**config.mk**
```make
export PLATFORM = ihp-sg13g2
export DESIGN_NAME = relu_maxpool_2x2
export DESIGN_NICKNAME = d
export VERILOG_FILES = /design/src/rtl/nne_pkg.sv /design/src/rtl/pool_line_buffer.sv /design/src/rtl/relu_maxpool_2x2.sv
export SDC_FILE = /design/constraint.sdc
export NUM_CORES = 1
export LEC_CHECK = 0
export BUFFER_PORTS_ARGS = -buffer_cell sg13g2_buf_2
export CAP_MARGIN = 0
export CORE_UTILIZATION = 30
export DETAILED_ROUTE_END_ITERATION = 6
export HOLD_SLACK_MARGIN = 0.15
export SYNTH_ARGS = -nofsm -noshare
export SYNTH_HDL_FRONTEND = slang
export SYNTH_SLANG_ARGS = --single-unit
```
**constraint.sdc**
```tcl
create_clock -name clk -period 2.92 [get_ports clk]
set_clock_uncertainty 0.15 [all_clocks]
set_input_delay 0.146 -clock clk [delete_from_list [all_inputs] [get_ports clk]]
set_output_delay 0.146 -clock clk [all_outputs]
set_load 0.01 [all_outputs]
```
**src/rtl/nne_pkg.sv**
```systemverilog
// nne_pkg: shared pixel width, pooling FSM states and signed-max helper
package nne_pkg;
  localparam int DATA_W_DEF = 32;
  localparam int SMAX_W = 64;
  typedef enum logic [1:0] {S_EVEN_A, S_EVEN_B, S_ODD_A, S_ODD_B} pool_state_t;
  function automatic logic signed [SMAX_W-1:0] smax(input logic signed [SMAX_W-1:0] a, input logic signed [SMAX_W-1:0] b);
    return a > b ? a : b;
  endfunction
endpackage

```
**src/rtl/pool_line_buffer.sv**
```systemverilog
// pool_line_buffer: register array with one write port and one combinational read port
module pool_line_buffer
  import nne_pkg::*;
#(
  parameter int DATA_W = DATA_W_DEF,
  parameter int DEPTH = 4,
  parameter int AW = 2
) (
  input  logic              clk,
  input  logic              we_i,
  input  logic [AW-1:0]     waddr_i,
  input  logic [DATA_W-1:0] wdata_i,
  input  logic [AW-1:0]     raddr_i,
  output logic [DATA_W-1:0] rdata_o
);
  logic [DATA_W-1:0] mem_q [DEPTH];
  // storage is never read before written, so it carries no reset
  always_ff @(posedge clk) begin
    if (we_i) mem_q[waddr_i] <= wdata_i;
  end
  assign rdata_o = mem_q[raddr_i];
endmodule

```
**src/rtl/relu_maxpool_2x2.sv**
```systemverilog
// relu_maxpool_2x2: streaming 2x2 stride-2 signed max-pool; MAXPOOL_LAST_EN adds Last_Out end-of-frame flag
module relu_maxpool_2x2
  import nne_pkg::*;
#(
  parameter int DATA_W = DATA_W_DEF,
  parameter int IMG_W = 8,
  parameter int IMG_H = 8
) (
  input  logic              clk,
  input  logic              rst,
  input  logic [DATA_W-1:0] Data_In,
  input  logic              Valid_In,
  output logic [DATA_W-1:0] Data_Out,
  output logic              Valid_Out
`ifdef MAXPOOL_LAST_EN
  ,
  output logic              Last_Out
`endif
);
  localparam int CW = $clog2(IMG_W);
  localparam int RW = $clog2(IMG_H);
  localparam int AW = IMG_W > 2 ? $clog2(IMG_W / 2) : 1;
  if (IMG_W < 2 || IMG_W % 2 != 0) begin : g_bad_w
    $error("relu_maxpool_2x2: IMG_W must be even and >= 2");
  end
  if (IMG_H < 2 || IMG_H % 2 != 0) begin : g_bad_h
    $error("relu_maxpool_2x2: IMG_H must be even and >= 2");
  end
  if (DATA_W > SMAX_W) begin : g_bad_dw
    $error("relu_maxpool_2x2: DATA_W exceeds signed-max width");
  end
  function automatic logic [DATA_W-1:0] mx(input logic [DATA_W-1:0] a, input logic [DATA_W-1:0] b);
    return DATA_W'(smax(SMAX_W'($signed(a)), SMAX_W'($signed(b))));
  endfunction
  pool_state_t state_q, state_d;
  logic [CW-1:0] col_q, col_d;
  logic [RW-1:0] row_q, row_d;
  logic [DATA_W-1:0] pair_q, pair_d, data_q, data_d, lb_rdata, hmax, wmax;
  logic valid_q, valid_d, lb_we, eol, eof;
  logic [AW-1:0] lb_addr;
  assign eol = col_q == CW'(IMG_W - 1);
  assign eof = eol && row_q == RW'(IMG_H - 1);
  assign lb_addr = AW'(col_q >> 1);
  assign hmax = mx(pair_q, Data_In);
  assign wmax = mx(hmax, lb_rdata);
  pool_line_buffer #(.DATA_W(DATA_W), .DEPTH(IMG_W / 2), .AW(AW)) u_lb (
    .clk    (clk),
    .we_i   (lb_we),
    .waddr_i(lb_addr),
    .wdata_i(hmax),
    .raddr_i(lb_addr),
    .rdata_o(lb_rdata)
  );
`ifdef MAXPOOL_LAST_EN
  logic last_q, last_d;
  assign Last_Out = last_q;
`endif
  // next-state: everything advances only on accepted pixels
  always_comb begin
    state_d = state_q;
    col_d = col_q;
    row_d = row_q;
    pair_d = pair_q;
    data_d = data_q;
    valid_d = 1'b0;
    lb_we = 1'b0;
`ifdef MAXPOOL_LAST_EN
    last_d = 1'b0;
`endif
    if (Valid_In) begin
      col_d = eol ? '0 : col_q + 1'b1;
      row_d = eol ? (eof ? '0 : row_q + 1'b1) : row_q;
      case (state_q)
        S_EVEN_A: begin
          pair_d = Data_In;
          state_d = S_EVEN_B;
        end
        S_EVEN_B: begin
          lb_we = 1'b1;
          state_d = eol ? S_ODD_A : S_EVEN_A;
        end
        S_ODD_A: begin
          pair_d = Data_In;
          state_d = S_ODD_B;
        end
        S_ODD_B: begin
          data_d = wmax;
          valid_d = 1'b1;
`ifdef MAXPOOL_LAST_EN
          last_d = eof;
`endif
          state_d = eol ? S_EVEN_A : S_ODD_A;
        end
        default: state_d = S_EVEN_A;
      endcase
    end
  end
  // state and output registers with synchronous reset
  always_ff @(posedge clk) begin
    if (rst) begin
      state_q <= S_EVEN_A;
      col_q <= '0;
      row_q <= '0;
      pair_q <= '0;
      data_q <= '0;
      valid_q <= 1'b0;
`ifdef MAXPOOL_LAST_EN
      last_q <= 1'b0;
`endif
    end else begin
      state_q <= state_d;
      col_q <= col_d;
      row_q <= row_d;
      pair_q <= pair_d;
      data_q <= data_d;
      valid_q <= valid_d;
`ifdef MAXPOOL_LAST_EN
      last_q <= last_d;
`endif
    end
  end
  assign Data_Out = data_q;
  assign Valid_Out = valid_q;
endmodule
```
* After elaboration in Yosys (flattened, before gate mapping)
Memories as Yosys holds them, arrays and structs flattened. A register that Yosys moved wholly into a read port is not among the register bits.
Index checks and enable logic that the tools add are counted.
** Storage, ports and cells
- Output and inout bits :: 33
- Bits of input ports :: 35
- Bits in latches :: 0
- Memory bits (read-only) :: 0
- Memories kept :: 1
- Logic and storage cells :: 32
- Register bits :: 70
- Memory bits (writable) :: 128
** Memory list
- u_lb.mem_q :: depth 4, bits a word 32, read ports 1, clocked after Yosys merged registers in 1, write ports 1, RTL line pool_line_buffer.sv:16 : logic [DATA_W-1:0] mem_q [DEPTH];
** Operators by class
- Eq/ne operators :: 4
- Add/subtract/negate cells :: 1
- $mul :: 0
- Multiplexer cells :: 13
- Order comparisons :: 2
- Reductions and logical operators :: 5
- Divide/modulo/power cells :: 0
- Bitwise gates (word level) :: 1
- Shifts and indexed selects :: 0
** Operators by type and width (number)
- 32-bit greater-than comparator :: 2
- 32-bit two-way mux :: 2
- 2-bit two-way mux :: 4
- 2-bit case mux with 4 select lines :: 1
- 1-bit two-way mux :: 5
- 2-bit == test, second input constant :: 2
- 2-bit AND reduction :: 2
- 2-bit OR reduction :: 2
- 3-bit by 1-bit adder with 3-bit output, second input constant :: 1
- 3-bit == test, second input constant :: 1
- 3-bit two-way mux :: 1
- 2-bit by 1-bit == test with 1-bit output, second input constant :: 1
- 2-bit logical NOT :: 1
- 1-bit NOT :: 1

* Longest topological paths before layout
Gate-level depths: netlist of run 1.
- Depth in word-level cells :: 5
- Gate-level depth with buffers :: 20
- Gate-level depth less buffers :: 14

* By module
From an unflattened synthesis of run 1, not the netlist that was laid out.
** Unflattened totals
- Cells, all modules :: 1164
- Area total of the unflattened synthesis :: 21467.5 µm²
** Modules (own cells, without submodules)
- relu_maxpool_2x2 :: cells each 847, times used 1, sequential area each 3429.2 µm², area each 11270.6 µm²
- pool_line_buffer :: cells each 317, times used 1, sequential area each 6270.6 µm², area each 10196.9 µm²

* Worst setup path before layout of run 1
OpenSTA, ideal clock, no wires.
- Path type :: register -> register
- From :: register pair_q[20]
- To :: register data_q[7] (netlist: Data_Out[7])
- Period minus slack after synthesis :: 2603 ps
- Cell stages (with the launch flop) :: 20
- Path buffers :: 5
- Setup slack :: 317 ps
- Required time :: 2651 ps
- Arrival :: 2335 ps
- Library setup time :: 119 ps
- Path through :: dfrbpq_1 > buf_8 > xor2_1 > nor4_2 > nand3_1 > nor3_2 > o21ai_1 > a21o_1 > buf_8 > buf_16 > and4_1 > nor4_2 > nand4_1 > nor4_2 > o21ai_1 > and4_1 > buf_8 > buf_8 > or4_1 > nand3_1
** Between the ends
- Cells in the longest elaborated chain, start to end :: 4
** RTL lines
- start: declaration :: RTL line relu_maxpool_2x2.sv:38 : logic [DATA_W-1:0] pair_q, pair_d, data_q, data_d, lb_rdata, hmax, wmax;
- start signal: assignment :: RTL line relu_maxpool_2x2.sv:114 : pair_q <= pair_d;
- 32-bit greater-than comparator :: RTL line nne_pkg.sv:7 : return a > b ? a : b;
- 32-bit two-way mux * :: RTL line nne_pkg.sv:7
- 32-bit greater-than comparator :: RTL line nne_pkg.sv:7
- 32-bit two-way mux * :: RTL line nne_pkg.sv:7
- end signal: assignment :: RTL line relu_maxpool_2x2.sv:115 : data_q <= data_d;
- end: declaration :: RTL line relu_maxpool_2x2.sv:38
Every way passes the cells marked *; elsewhere a longest branch is shown, timed or not.
A chain may end at the register's enable or synchronous reset.

* Final worst setup path of run 1
- From :: register pair_q[22]
- To :: register data_q[20] (netlist: Data_Out[20])
The elaborated chain is that of the path after synthesis.

==> results.cfg, run 1 <==
[global_routing]
grt_pass1_vias = 11600
grt.overflow.total = 0
grt_max_degree = 17
antenna_found_initial = 0
grt_usage = 0.0706
grt_pass1_wl_mm = 77.9

[power_and_ir_drop]
pwr-share-clk = 0.288
pwr_density_cell_nw_per_um2 = 315
intPower_uw = 6750
p_leak_uw = 2.95
seqPwrFrac = 0.504
ir_worst_vdd_uv = 4980
p_comb_frac = 0.208
p_sw_uw = 1940
swShare = 0.223

[place]
dpl_cell_area_sq_um = 24800
dp_cells = 1786
gp_congestion = 0.474
io_buffers = 67
hpwl_mm = 39.7
pre_cts_ws_ns = -0.247

[yosys]
yosys_warnings = 1
postSynthCellCount = 1396
synth_cell_types = 37
synth-seq-area-share = 0.447
syn_avg_cell_area_sq_um = 15.7
synth_area_sq_um = 21900
ys_ff_latch = 200

[timing]
fin_crit_ns = 3.03
fin_hold_ws_ns = 0.153
grt_setup_unrepaired = yes
drv_fanout = 1
layout_setup_ws_ns = -0.110
fmax_ghz = 0.330
relSlewSlack = 0.652
finalHoldViolCount = 0
fin_crit_sh = 1.04
setup_viol = 31
worst_slew_pin_slew_ns = 0.873
drv_slew = 0

[clock_tree]
clock_latency_ns = 0.39
ctsHtreeMaxLevel = 5
clk_path_buf_depth = 3
cts_sinks = 200
cts_inserted_buffers = 49
cts_tree = built
root_buffer = buf_8
path_clk_slew_ns = 0.03

[setup_path]
worstSetupStartpointType = register
critPathMaxStageDelay_ns = 0.20
cp_top_family = simple AND/OR/NAND/NOR gates
crit_chain = xor2_1, nor4_2, buf_2, nand3_1, nor3_2, a21o_2, a21o_2, buf_8, nand2_2, mux2_1, nand4_1, buf_2, nor4_2, buf_1, nand4_1, nand2_2, buf_8, buf_1, or4_1, nand3_1
cp-end-kind = register
cp_num_buf_inv = 6
worst-setup-path-type = register to register
path_max_fanout = 8
critPathSlowestCell = mux2_1
worst_ep_required_time_ns = 3.03
cp.arrival_ns = 3.14

[outcome]
status = finished with violations
violations = fanout limit, setup timing

[final_layout]
mostFrequentLayoutCells = 219 x a21oi_1, 208 x buf_1, 200 x tiehi
final_common_cell = a21oi_1
design_area_sq_um = 27600
n_fill_cell = 4604
antennaDiodeCount = 0
areaGrowthSynthToFinish_pct = 25.7
drive_gt1_frac = 0.113
final_util = 0.381
nNetsFinal = 1928
fin_cells = 1899

[floorplan]
tap_cells = 0
die_w_microns = 305
top_level_ports = 68
rows = 71
die_area_sq_um = 93300
coreArea_sq_um = 72400
die_h_microns = 305
start_util = 0.303

[hold_path]
hp-class = register to register

[routing]
via_per_inst = 6.07
wl_mm = 50.4
vias = 11500
route.detailed.wl_per_inst_microns = 26.6
drc = 0
final_antenna_net_count = 0
first_pass_iters = 4
drt_iter0_drc = 738

[flow_run]
cap_violations = 0
[stage by stage]
| stage | power [uW] | TNS [ns] |
|---|---|---|
| after floorplan | 5470 | 0 |
| after global placement | 5870 | -3.85 |
| after detailed placement | 5920 | -6.03 |
| after CTS | 8610 | -0.311 |
| after global routing | 9040 | -6.87 |
| final | 8690 | -2.33 |
[power groups by stage]
stage	clock, uW	combinational, uW	sequential, uW
3_3_place_gp	0	1470	4400
3_5_place_dp	0	1510	4410
6_report	2500	1810	4380
2_1_floorplan	0	1110	4360
5_1_grt	2660	1970	4410
4_1_cts	2530	1700	4380
[state kept, by name, indices dropped and copies added (netlist names), named ones only]
| signal | cells |
|---|---|
| pair_q | 32 |
| Data_Out | 32 |
| state_q | 2 |
| Valid_Out | 1 |
| u_lb.mem_q | 128 |
| col_q | 3 |
[area by class of cell]
class | instances | area [sq um] | area share
flip-flops and latches | 200 | 9800 | 0.355
clock buffers | 49 | 1500 | 0.0545
inverters | 50 | 272 | 0.00987
repair buffers | 386 | 3980 | 0.144
multi-input cells | 1006 | 10500 | 0.382
tie cells | 200 | 1450 | 0.0526
clock inverters | 8 | 43.5 | 0.00158
[worst register-to-register path: cells and delay by family, from the launching register on]
kind	cells	stage delay, ns
AO/OA/AOI/OAI	2	0.26
XOR/XNOR	1	0.11
buffers and inverters	6	0.70
flip-flops	1	0.19
multiplexers	1	0.21
AND/OR/NAND/NOR	10	1.29
[synth_stat cells]
master / count / area (sq um)
a21o_1: 10 / 127
a21o_2: 1 / 14.5
a21oi_1: 221 / 2000
a21oi_2: 2 / 29.0
a221oi_1: 10 / 145
a22oi_1: 12 / 130
and2_1: 34 / 308
and3_1: 4 / 50.8
and4_1: 8 / 116
buf_1: 75 / 544
buf_16: 1 / 45.4
buf_2: 37 / 336
buf_4: 13 / 189
buf_8: 13 / 307
dfrbpq_1: 200 / 9800
inv_1: 50 / 272
mux2_1: 13 / 236
mux4_1: 32 / 1220
nand2_1: 99 / 719
nand2_2: 1 / 10.9
nand2b_1: 59 / 535
nand3_1: 77 / 699
nand3b_1: 2 / 25.4
nand4_1: 23 / 250
nor2_1: 180 / 1310
nor2b_1: 14 / 127
nor3_1: 25 / 227
nor3_2: 1 / 16.3
nor4_1: 23 / 250
nor4_2: 8 / 174
o21ai_1: 71 / 644
or2_1: 5 / 45.4
or3_1: 2 / 25.4
or4_1: 27 / 392
tiehi: 1 / 7.26
xnor2_1: 19 / 276
xor2_1: 23 / 334
[repair_timing]
item,in CTS,in global routing
endpoints found under the hold margin,132,0
pin swaps,45,34
hold buffers,40,0
resized for setup,38,17
setup endpoints to repair,31,31
setup buffers,13,4
[routing by layer]
metal / routed length (microns) / track usage / vias to the layer above
Metal5: 11 / 0 / -
Metal4: 2330 / 0.00410 / 2
Metal3: 21600 / 0.110 / 332
Metal2: 26500 / 0.175 / 5351
Metal1: - / - / 5840
[kinds of logic (layout without fill, tap and decap cells)]
group | count (synthesis) | after routing | share of synthesized area
simple gates | 592 | 592 | 0.241
compound gates | 327 | 327 | 0.141
flops | 200 | 200 | 0.447
buf+inv | 189 | 493 | 0.0772
mux | 45 | 45 | 0.0663
xor+xnor | 42 | 42 | 0.0278
other cells | 1 | 200 | 0.000331
[final timing paths]
kind | start | end | slack [ns] | depth (start not counted)
hold reg to reg | u_lb.mem_q[1][10]$_DFFE_PP_ | u_lb.mem_q[1][10]$_DFFE_PP_ | 0.15 | 2
setup / recovery | pair_q[22]$_SDFFE_PP0P_ | Data_Out[20]$_SDFFE_PP0P_ | -0.11 | 20
setup reg to reg | pair_q[22]$_SDFFE_PP0P_ | Data_Out[20]$_SDFFE_PP0P_ | -0.11 | 20
hold / removal | u_lb.mem_q[1][10]$_DFFE_PP_ | u_lb.mem_q[1][10]$_DFFE_PP_ | 0.15 | 2
Note: power is estimated with default switching activity, not from simulation.
==> run 2: changes to the inputs <==
--- a/config.mk
+++ b/config.mk
@@ -10,6 +10,8 @@
 export CORE_UTILIZATION = 30
 export DETAILED_ROUTE_END_ITERATION = 6
 export HOLD_SLACK_MARGIN = 0.15
+export MAX_ROUTING_LAYER = Metal4
+export PLACE_DENSITY = 0.54
 export SYNTH_ARGS = -nofsm -noshare
 export SYNTH_HDL_FRONTEND = slang
 export SYNTH_SLANG_ARGS = --single-unit
==> run 2 against run 1 <==
The run still ends with fanout limit, setup timing unresolved. Combinational power about the same. Final cell count grew 2.9%. Cell area rose by 2.4%. Total power up 0.10%. Die area stayed put. Non-clock buffer count increased by 55. Sequential power about the same. Register-to-register slack worse by 0.10 ns. First-iteration DRC count fell by 24%.
==> results.cfg, run 2 (synthesized netlist as in run 1, its figures left out) <==
[outcome]
status = finished with violations
violations = fanout limit, setup timing

[place]
gp_congestion = 0.588
dp_cells = 1831
io_buffers = 67
hpwl_mm = 41.5

[routing]
drc = 0
wl_mm = 52.9
first_pass_iters = 4
drt_iter0_drc = 562
dr_wl_metal3_mm = 22.4
final_antenna_net_count = 0
route.detailed.wl_per_inst_microns = 27.1
metal2Wirelength_mm = 28.8
metal4WireLength_mm = 1.71
vias = 11500
via_per_inst = 5.88

[clock_tree]
cts_sinks = 200
path_clk_slew_ns = 0.03
cts_inserted_buffers = 49
ctsHtreeMaxLevel = 5
cts_tree = built
clk_path_buf_depth = 3
clock_latency_ns = 0.39
root_buffer = buf_8

[floorplan]
die_w_microns = 305
start_util = 0.303
top_level_ports = 68
die_h_microns = 305
rows = 71
die_area_sq_um = 93300
coreArea_sq_um = 72400
tap_cells = 0

[setup_path]
cp_num_buf_inv = 9
critPathSlowestCell = and4_2
cp.arrival_ns = 3.23
path_common_cell = buf_8
worst_ep_required_time_ns = 3.02
cp-end-kind = register
cp_top_family = simple AND/OR/NAND/NOR gates
path_max_fanout = 8
worst-setup-path-type = register to register
worstSetupStartpointType = register
critPathMaxStageDelay_ns = 0.27
crit_chain = xor2_1, nor4_2, nand3_1, buf_4, nor3_2, buf_8, a21o_2, a21oi_2, buf_2, buf_2, buf_8, nor4_1, nor4_2, buf_1, and3_1, buf_1, a221oi_1, and4_2, buf_8, buf_8, or4_1, nand3_1

[power_and_ir_drop]
pwr_density_cell_nw_per_um2 = 308
p_leak_uw = 2.91
p_total_uw = 8700
ir_worst_vdd_uv = 12600

[timing]
layout_setup_ws_ns = -0.210
fmax_ghz = 0.320
worst_slew_pin_slew_ns = 0.406
tns_ns = -5.63
finalHoldViolCount = 0
setup_viol = 31
fin_crit_ns = 3.13
drv_slew = 0
fin_hold_ws_ns = 0.151
drv_fanout = 1
grt_setup_unrepaired = yes
fin_crit_sh = 1.07
relSlewSlack = 0.838

[global_routing]
grt_max_degree = 17
grt.overflow.total = 0
antenna_found_initial = 0
grt_pass1_vias = 11600
grt_pass1_wl_mm = 80.3
grt_usage = 0.102

[final_layout]
n_fill_cell = 4590
top_register = u_lb.mem_q
final_common_cell = buf_1
fin_cells = 1954
seq_area_sq_um = 9800
antennaDiodeCount = 0
multi_input_area_sq_um = 10600
largest_reg_flops = 128
mostFrequentLayoutCells = 247 x buf_1, 210 x a21oi_1, 200 x tiehi
drive_gt1_frac = 0.121
nNetsFinal = 1983
areaGrowthSynthToFinish_pct = 28.8

[hold_path]
hp-class = register to register

[flow_run]
cap_violations = 0
## run 2: cell types whose count changed in the layout (fill, tap and decap cells not counted)
cell	previous run	this run
dfrbpq_2	2	1
dfrbpq_1	198	199
buf_8	57	66
a21oi_2	4	13
dlygate4sd3_1	40	45
nor4_1	18	16
nor4_2	13	15
a21oi_1	219	210
and2_1	34	33
and2_2	0	1
buf_1	208	247
buf_2	102	104
## run 2: path summary, 6_finish.rpt
check                              startpoint                          end  slack, ns  cells after the start
hold / removal    u_lb.mem_q[3][31]$_DFFE_PP_  u_lb.mem_q[3][31]$_DFFE_PP_       0.15                      2
hold reg to reg   u_lb.mem_q[3][31]$_DFFE_PP_  u_lb.mem_q[3][31]$_DFFE_PP_       0.15                      2
setup reg to reg      pair_q[15]$_SDFFE_PP0P_     Data_Out[9]$_SDFFE_PP0P_      -0.21                     22
setup / recovery      pair_q[15]$_SDFFE_PP0P_     Data_Out[9]$_SDFFE_PP0P_      -0.21                     22
## run 2: worst reg2reg max path, stage by stage, from the launching register on
cell	delay, ns
dfrbpq_2	0.19
xor2_1	0.11
nor4_2	0.22
nand3_1	0.12
buf_4	0.11
nor3_2	0.12
buf_8	0.11
a21o_2	0.12
a21oi_2	0.04
buf_2	0.10
buf_2	0.08
buf_8	0.09
nor4_1	0.25
nor4_2	0.10
buf_1	0.08
and3_1	0.09
buf_1	0.07
a221oi_1	0.21
and4_2	0.27
buf_8	0.11
buf_8	0.08
or4_1	0.08
nand3_1	0.08
## run 2: where the power goes
group	internal (uW)	switching, uW
clock network	1640	888
logic	858	944
registers	4240	135
total	6730	1970
## run 2: per-stage QoR
stage | setup WS, ns | util | instance area, sq um
2_1_floorplan | 0.317 | - | 23400
3_3_place_gp | -0.653 | 0.348 | 25200
3_5_place_dp | -0.622 | 0.348 | 25200
4_1_cts | -0.167 | 0.383 | 27700
5_1_grt | -0.419 | 0.390 | 28200
6_report | -0.210 | 0.390 | 28200
## run 2: layout make-up
cell class / count / share of cell area
clock buffers: 49 / 0.0533
clock inverters: 8 / 0.00154
inverters: 50 / 0.00964
multi-input cells: 1006 / 0.375
flip-flops and latches: 200 / 0.347
tie cells: 200 / 0.0514
repair buffers: 441 / 0.162
## run 2: repair_timing
item                       4_1_cts  5_1_grt
setup buffers                   11       10
hold endpoints to repair        89        0
hold buffers                    45        0
pin swaps                       16       46
setup endpoints to repair       31       31
resized for setup               24       42
## run 2: layer usage
| metal | vias up | share of wire | GRT usage |
|---|---|---|---|
| Metal5 | - | 0 | - |
| Metal4 | 0 | 0.032 | 0.00196 |
| Metal3 | 231 | 0.42 | 0.114 |
| Metal2 | 5311 | 0.54 | 0.186 |
| Metal1 | 5945 | - | - |
==> run 3: changes to the inputs <==
--- a/config.mk
+++ b/config.mk
@@ -14,4 +14,5 @@
 export PLACE_DENSITY = 0.54
 export SYNTH_ARGS = -nofsm -noshare
 export SYNTH_HDL_FRONTEND = slang
+export SYNTH_HIERARCHICAL = 1
 export SYNTH_SLANG_ARGS = --single-unit
==> run 3 against run 2 <==
Clock power barely moved. Cell area fell by 3.5%. Synthesized cell count fell by 17%. Wire length fell by 9.8%. The run still ends with fanout limit, setup timing unresolved.
==> results.cfg, run 3 <==
[clock_tree]
cts_inserted_buffers = 49
ctsHtreeMaxLevel = 5
path_clk_slew_ns = 0.03
root_buffer = buf_8
clk_path_buf_depth = 3
cts_sinks = 198
cts_tree = built
clock_latency_ns = 0.38

[global_routing]
grt_use_metal3 = 0.114
grt_use_metal2 = 0.162
grt_usage = 0.0937
grt_pass1_wl_mm = 73.2
grt_util_metal4 = 0.000369
antenna_found_initial = 0
top_usage_layer = Metal2
grt_pass1_vias = 10400
grt.overflow.total = 0
grt_max_degree = 17

[timing]
relSlewSlack = 0.808
tns_ns = -17.02
grt_setup_unrepaired = yes
fin_crit_ns = 3.50
setup_viol = 31
layout_setup_ws_ns = -0.580
drv_slew = 0
worst_slew_pin_slew_ns = 0.482
finalHoldViolCount = 0
fmax_ghz = 0.286
fin_crit_sh = 1.20
drv_fanout = 1
fin_hold_ws_ns = 0.159

[final_layout]
nNetsFinal = 1743
mostFrequentLayoutCells = 231 x buf_1, 198 x dfrbpq_1, 198 x tiehi
final_common_cell = buf_1
largest_reg_flops = 128
top_register = u_lb/mem_q
areaGrowthSynthToFinish_pct = 26.9
design_area_sq_um = 27300
drive_gt1_frac = 0.121
n_fill_cell = 4455
antennaDiodeCount = 0

[routing]
route.detailed.wl_per_inst_microns = 27.9
final_antenna_net_count = 0
drc = 0
vias = 9722
first_pass_iters = 4
wl_mm = 47.7
via_per_inst = 5.68
drt_iter0_drc = 380

[setup_path]
worst-setup-path-type = register to register
worst-r2r-cell-count = 24
critPathSlowestCell = or3_1
cp-end-kind = register
endpoint = Data_Out[0]$_SDFFE_PP0P_
crit_chain = xnor2_1, nand4_1, buf_2, or3_1, buf_1, nor4_2, buf_1, a221oi_1, nor4_2, buf_1, buf_4, mux2_1, xnor2_1, nand4_1, buf_2, nor4_2, buf_2, o21ai_1, buf_2, and4_2, buf_8, buf_8, o21ai_1, nand3_1
path_max_fanout = 8
critPathMaxStageDelay_ns = 0.21
r2r-end = Data_Out[0]$_SDFFE_PP0P_
cp.arrival_ns = 3.59
worstSetupStartpointType = register
r2r_slack_ns = -0.58
regToRegStartpoint = pair_q[11]$_SDFFE_PP0P_
crit_path_start = pair_q[11]$_SDFFE_PP0P_
path_common_cell = buf_2
worst_ep_required_time_ns = 3.01

[place]
hpwl_mm = 36.9
pre_cts_ws_ns = -0.930
io_buffers = 67
dpl_cell_area_sq_um = 24800
gp_congestion = 0.586

[yosys]
synth_ff_type = dfrbpq_1
synth_comb_area_leader = multiplexers
ys_ff_latch = 198
postSynthCellCount = 1164
synthMuxAreaShare = 0.198
yosys-top-cells-area = dfrbpq_1 45%, mux2_1 13%, mux4_1 5.9%
synth_cell_types = 39
synth_xor_area_frac = 0.0365
synth_most_common_cell = dfrbpq_1
synth_area_sq_um = 21500
synth-seq-area-share = 0.452
yosysTopAreaCellShare = 0.452
yosys.area_share.simple = 0.171
synth_compound_area_frac = 0.0646
synth_commonest_cells = 198 x dfrbpq_1, 158 x mux2_1, 99 x nand2_1, 73 x inv_1, 65 x o21ai_1
yosys_warnings = 4
syn_avg_cell_area_sq_um = 18.4
synth_area_leader_cell = dfrbpq_1

[flow_run]
cap_violations = 0

[outcome]
status = finished with violations
violations = fanout limit, setup timing

[floorplan]
rows = 70
top_level_ports = 68
die_h_microns = 303
tap_cells = 0
die_w_microns = 303
start_util = 0.304
die_area_sq_um = 91500
coreArea_sq_um = 70600

[power_and_ir_drop]
pwr_density_cell_nw_per_um2 = 304
ir_worst_vdd_uv = 6160
p_leak_uw = 2.86

[hold_path]
hp-class = register to register
min_from = Data_Out[31]$_SDFFE_PP0P_
run 3: cell families after synthesis:
group / after synthesis
buffers and inverters: 183
xor gates and xnor gates: 54
DFF: 198
AOI/OAI and AO/OA: 142
other: 2
muxes: 197
and+or+nand+nor: 388
run 3: worst min path at each step:
stage | endpoint | slack (ns) | cells past startpoint
floorplan | pair_q[0]$_SDFFE_PP0P_ | 0.10 | 2
finish | Data_Out[31]$_SDFFE_PP0P_ | 0.16 | 2
CTS | Data_Out[31]$_SDFFE_PP0P_ | 0.17 | 2
global route | u_lb/mem_q[1][17]$_DFFE_PP_ | 0.18 | 1
detailed placement | Data_Out[31]$_SDFFE_PP0P_ | 0.16 | 2
global placement | Data_Out[31]$_SDFFE_PP0P_ | 0.14 | 2
run 3: per-stage QoR:
stage,power (uW),cells,utilization
after floorplan,5130,1360,-
after global placement,5630,1605,0.351
after detailed placement,5650,1605,0.351
after CTS,8320,1707,0.385
after global routing,8600,1712,0.386
final,8290,1712,0.386
run 3: per-layer routing:
layer,vias to the layer above,wire length (microns)
Metal5,-,0
Metal4,0,745
Metal3,111,21900
Metal2,4432,25100
Metal1,5179,-
run 3: critical path: cells and delay by family (launching register included):
| family | cells | cell delay (ns) |
|---|---|---|
| simple gates | 8 | 1.30 |
| buf+inv | 10 | 1.13 |
| mux | 1 | 0.21 |
| compound gates | 3 | 0.20 |
| flops | 1 | 0.19 |
| xor+xnor | 2 | 0.19 |
run 3: what timing repair did:
action | 4_1_cts | 5_1_grt
hold endpoints to repair | 52 | 0
gates resized for setup | 19 | 3
setup buffers | 13 | 6
endpoints found under the setup margin | 31 | 31
hold buffers | 35 | 0
pin swaps | 48 | 41
run 3: final cells by class:
class	instances	area, sq um	area share
timing repair buffer	403	4040	0.148
clock buffer	49	1500	0.0552
sequential	198	9700	0.356
multi-input combinational	781	10100	0.371
clock inverter	6	32.7	0.00120
tie	198	1440	0.0527
inverter	77	437	0.0160
run 3: power by group:
| group | switching [uW] | total, uW | internal [uW] |
|---|---|---|---|
| Clock | 880 | 2520 | 1630 |
| Combinational | 774 | 1650 | 880 |
| Sequential | 88.0 | 4120 | 4030 |
| Total | 1740 | 8290 | 6540 |
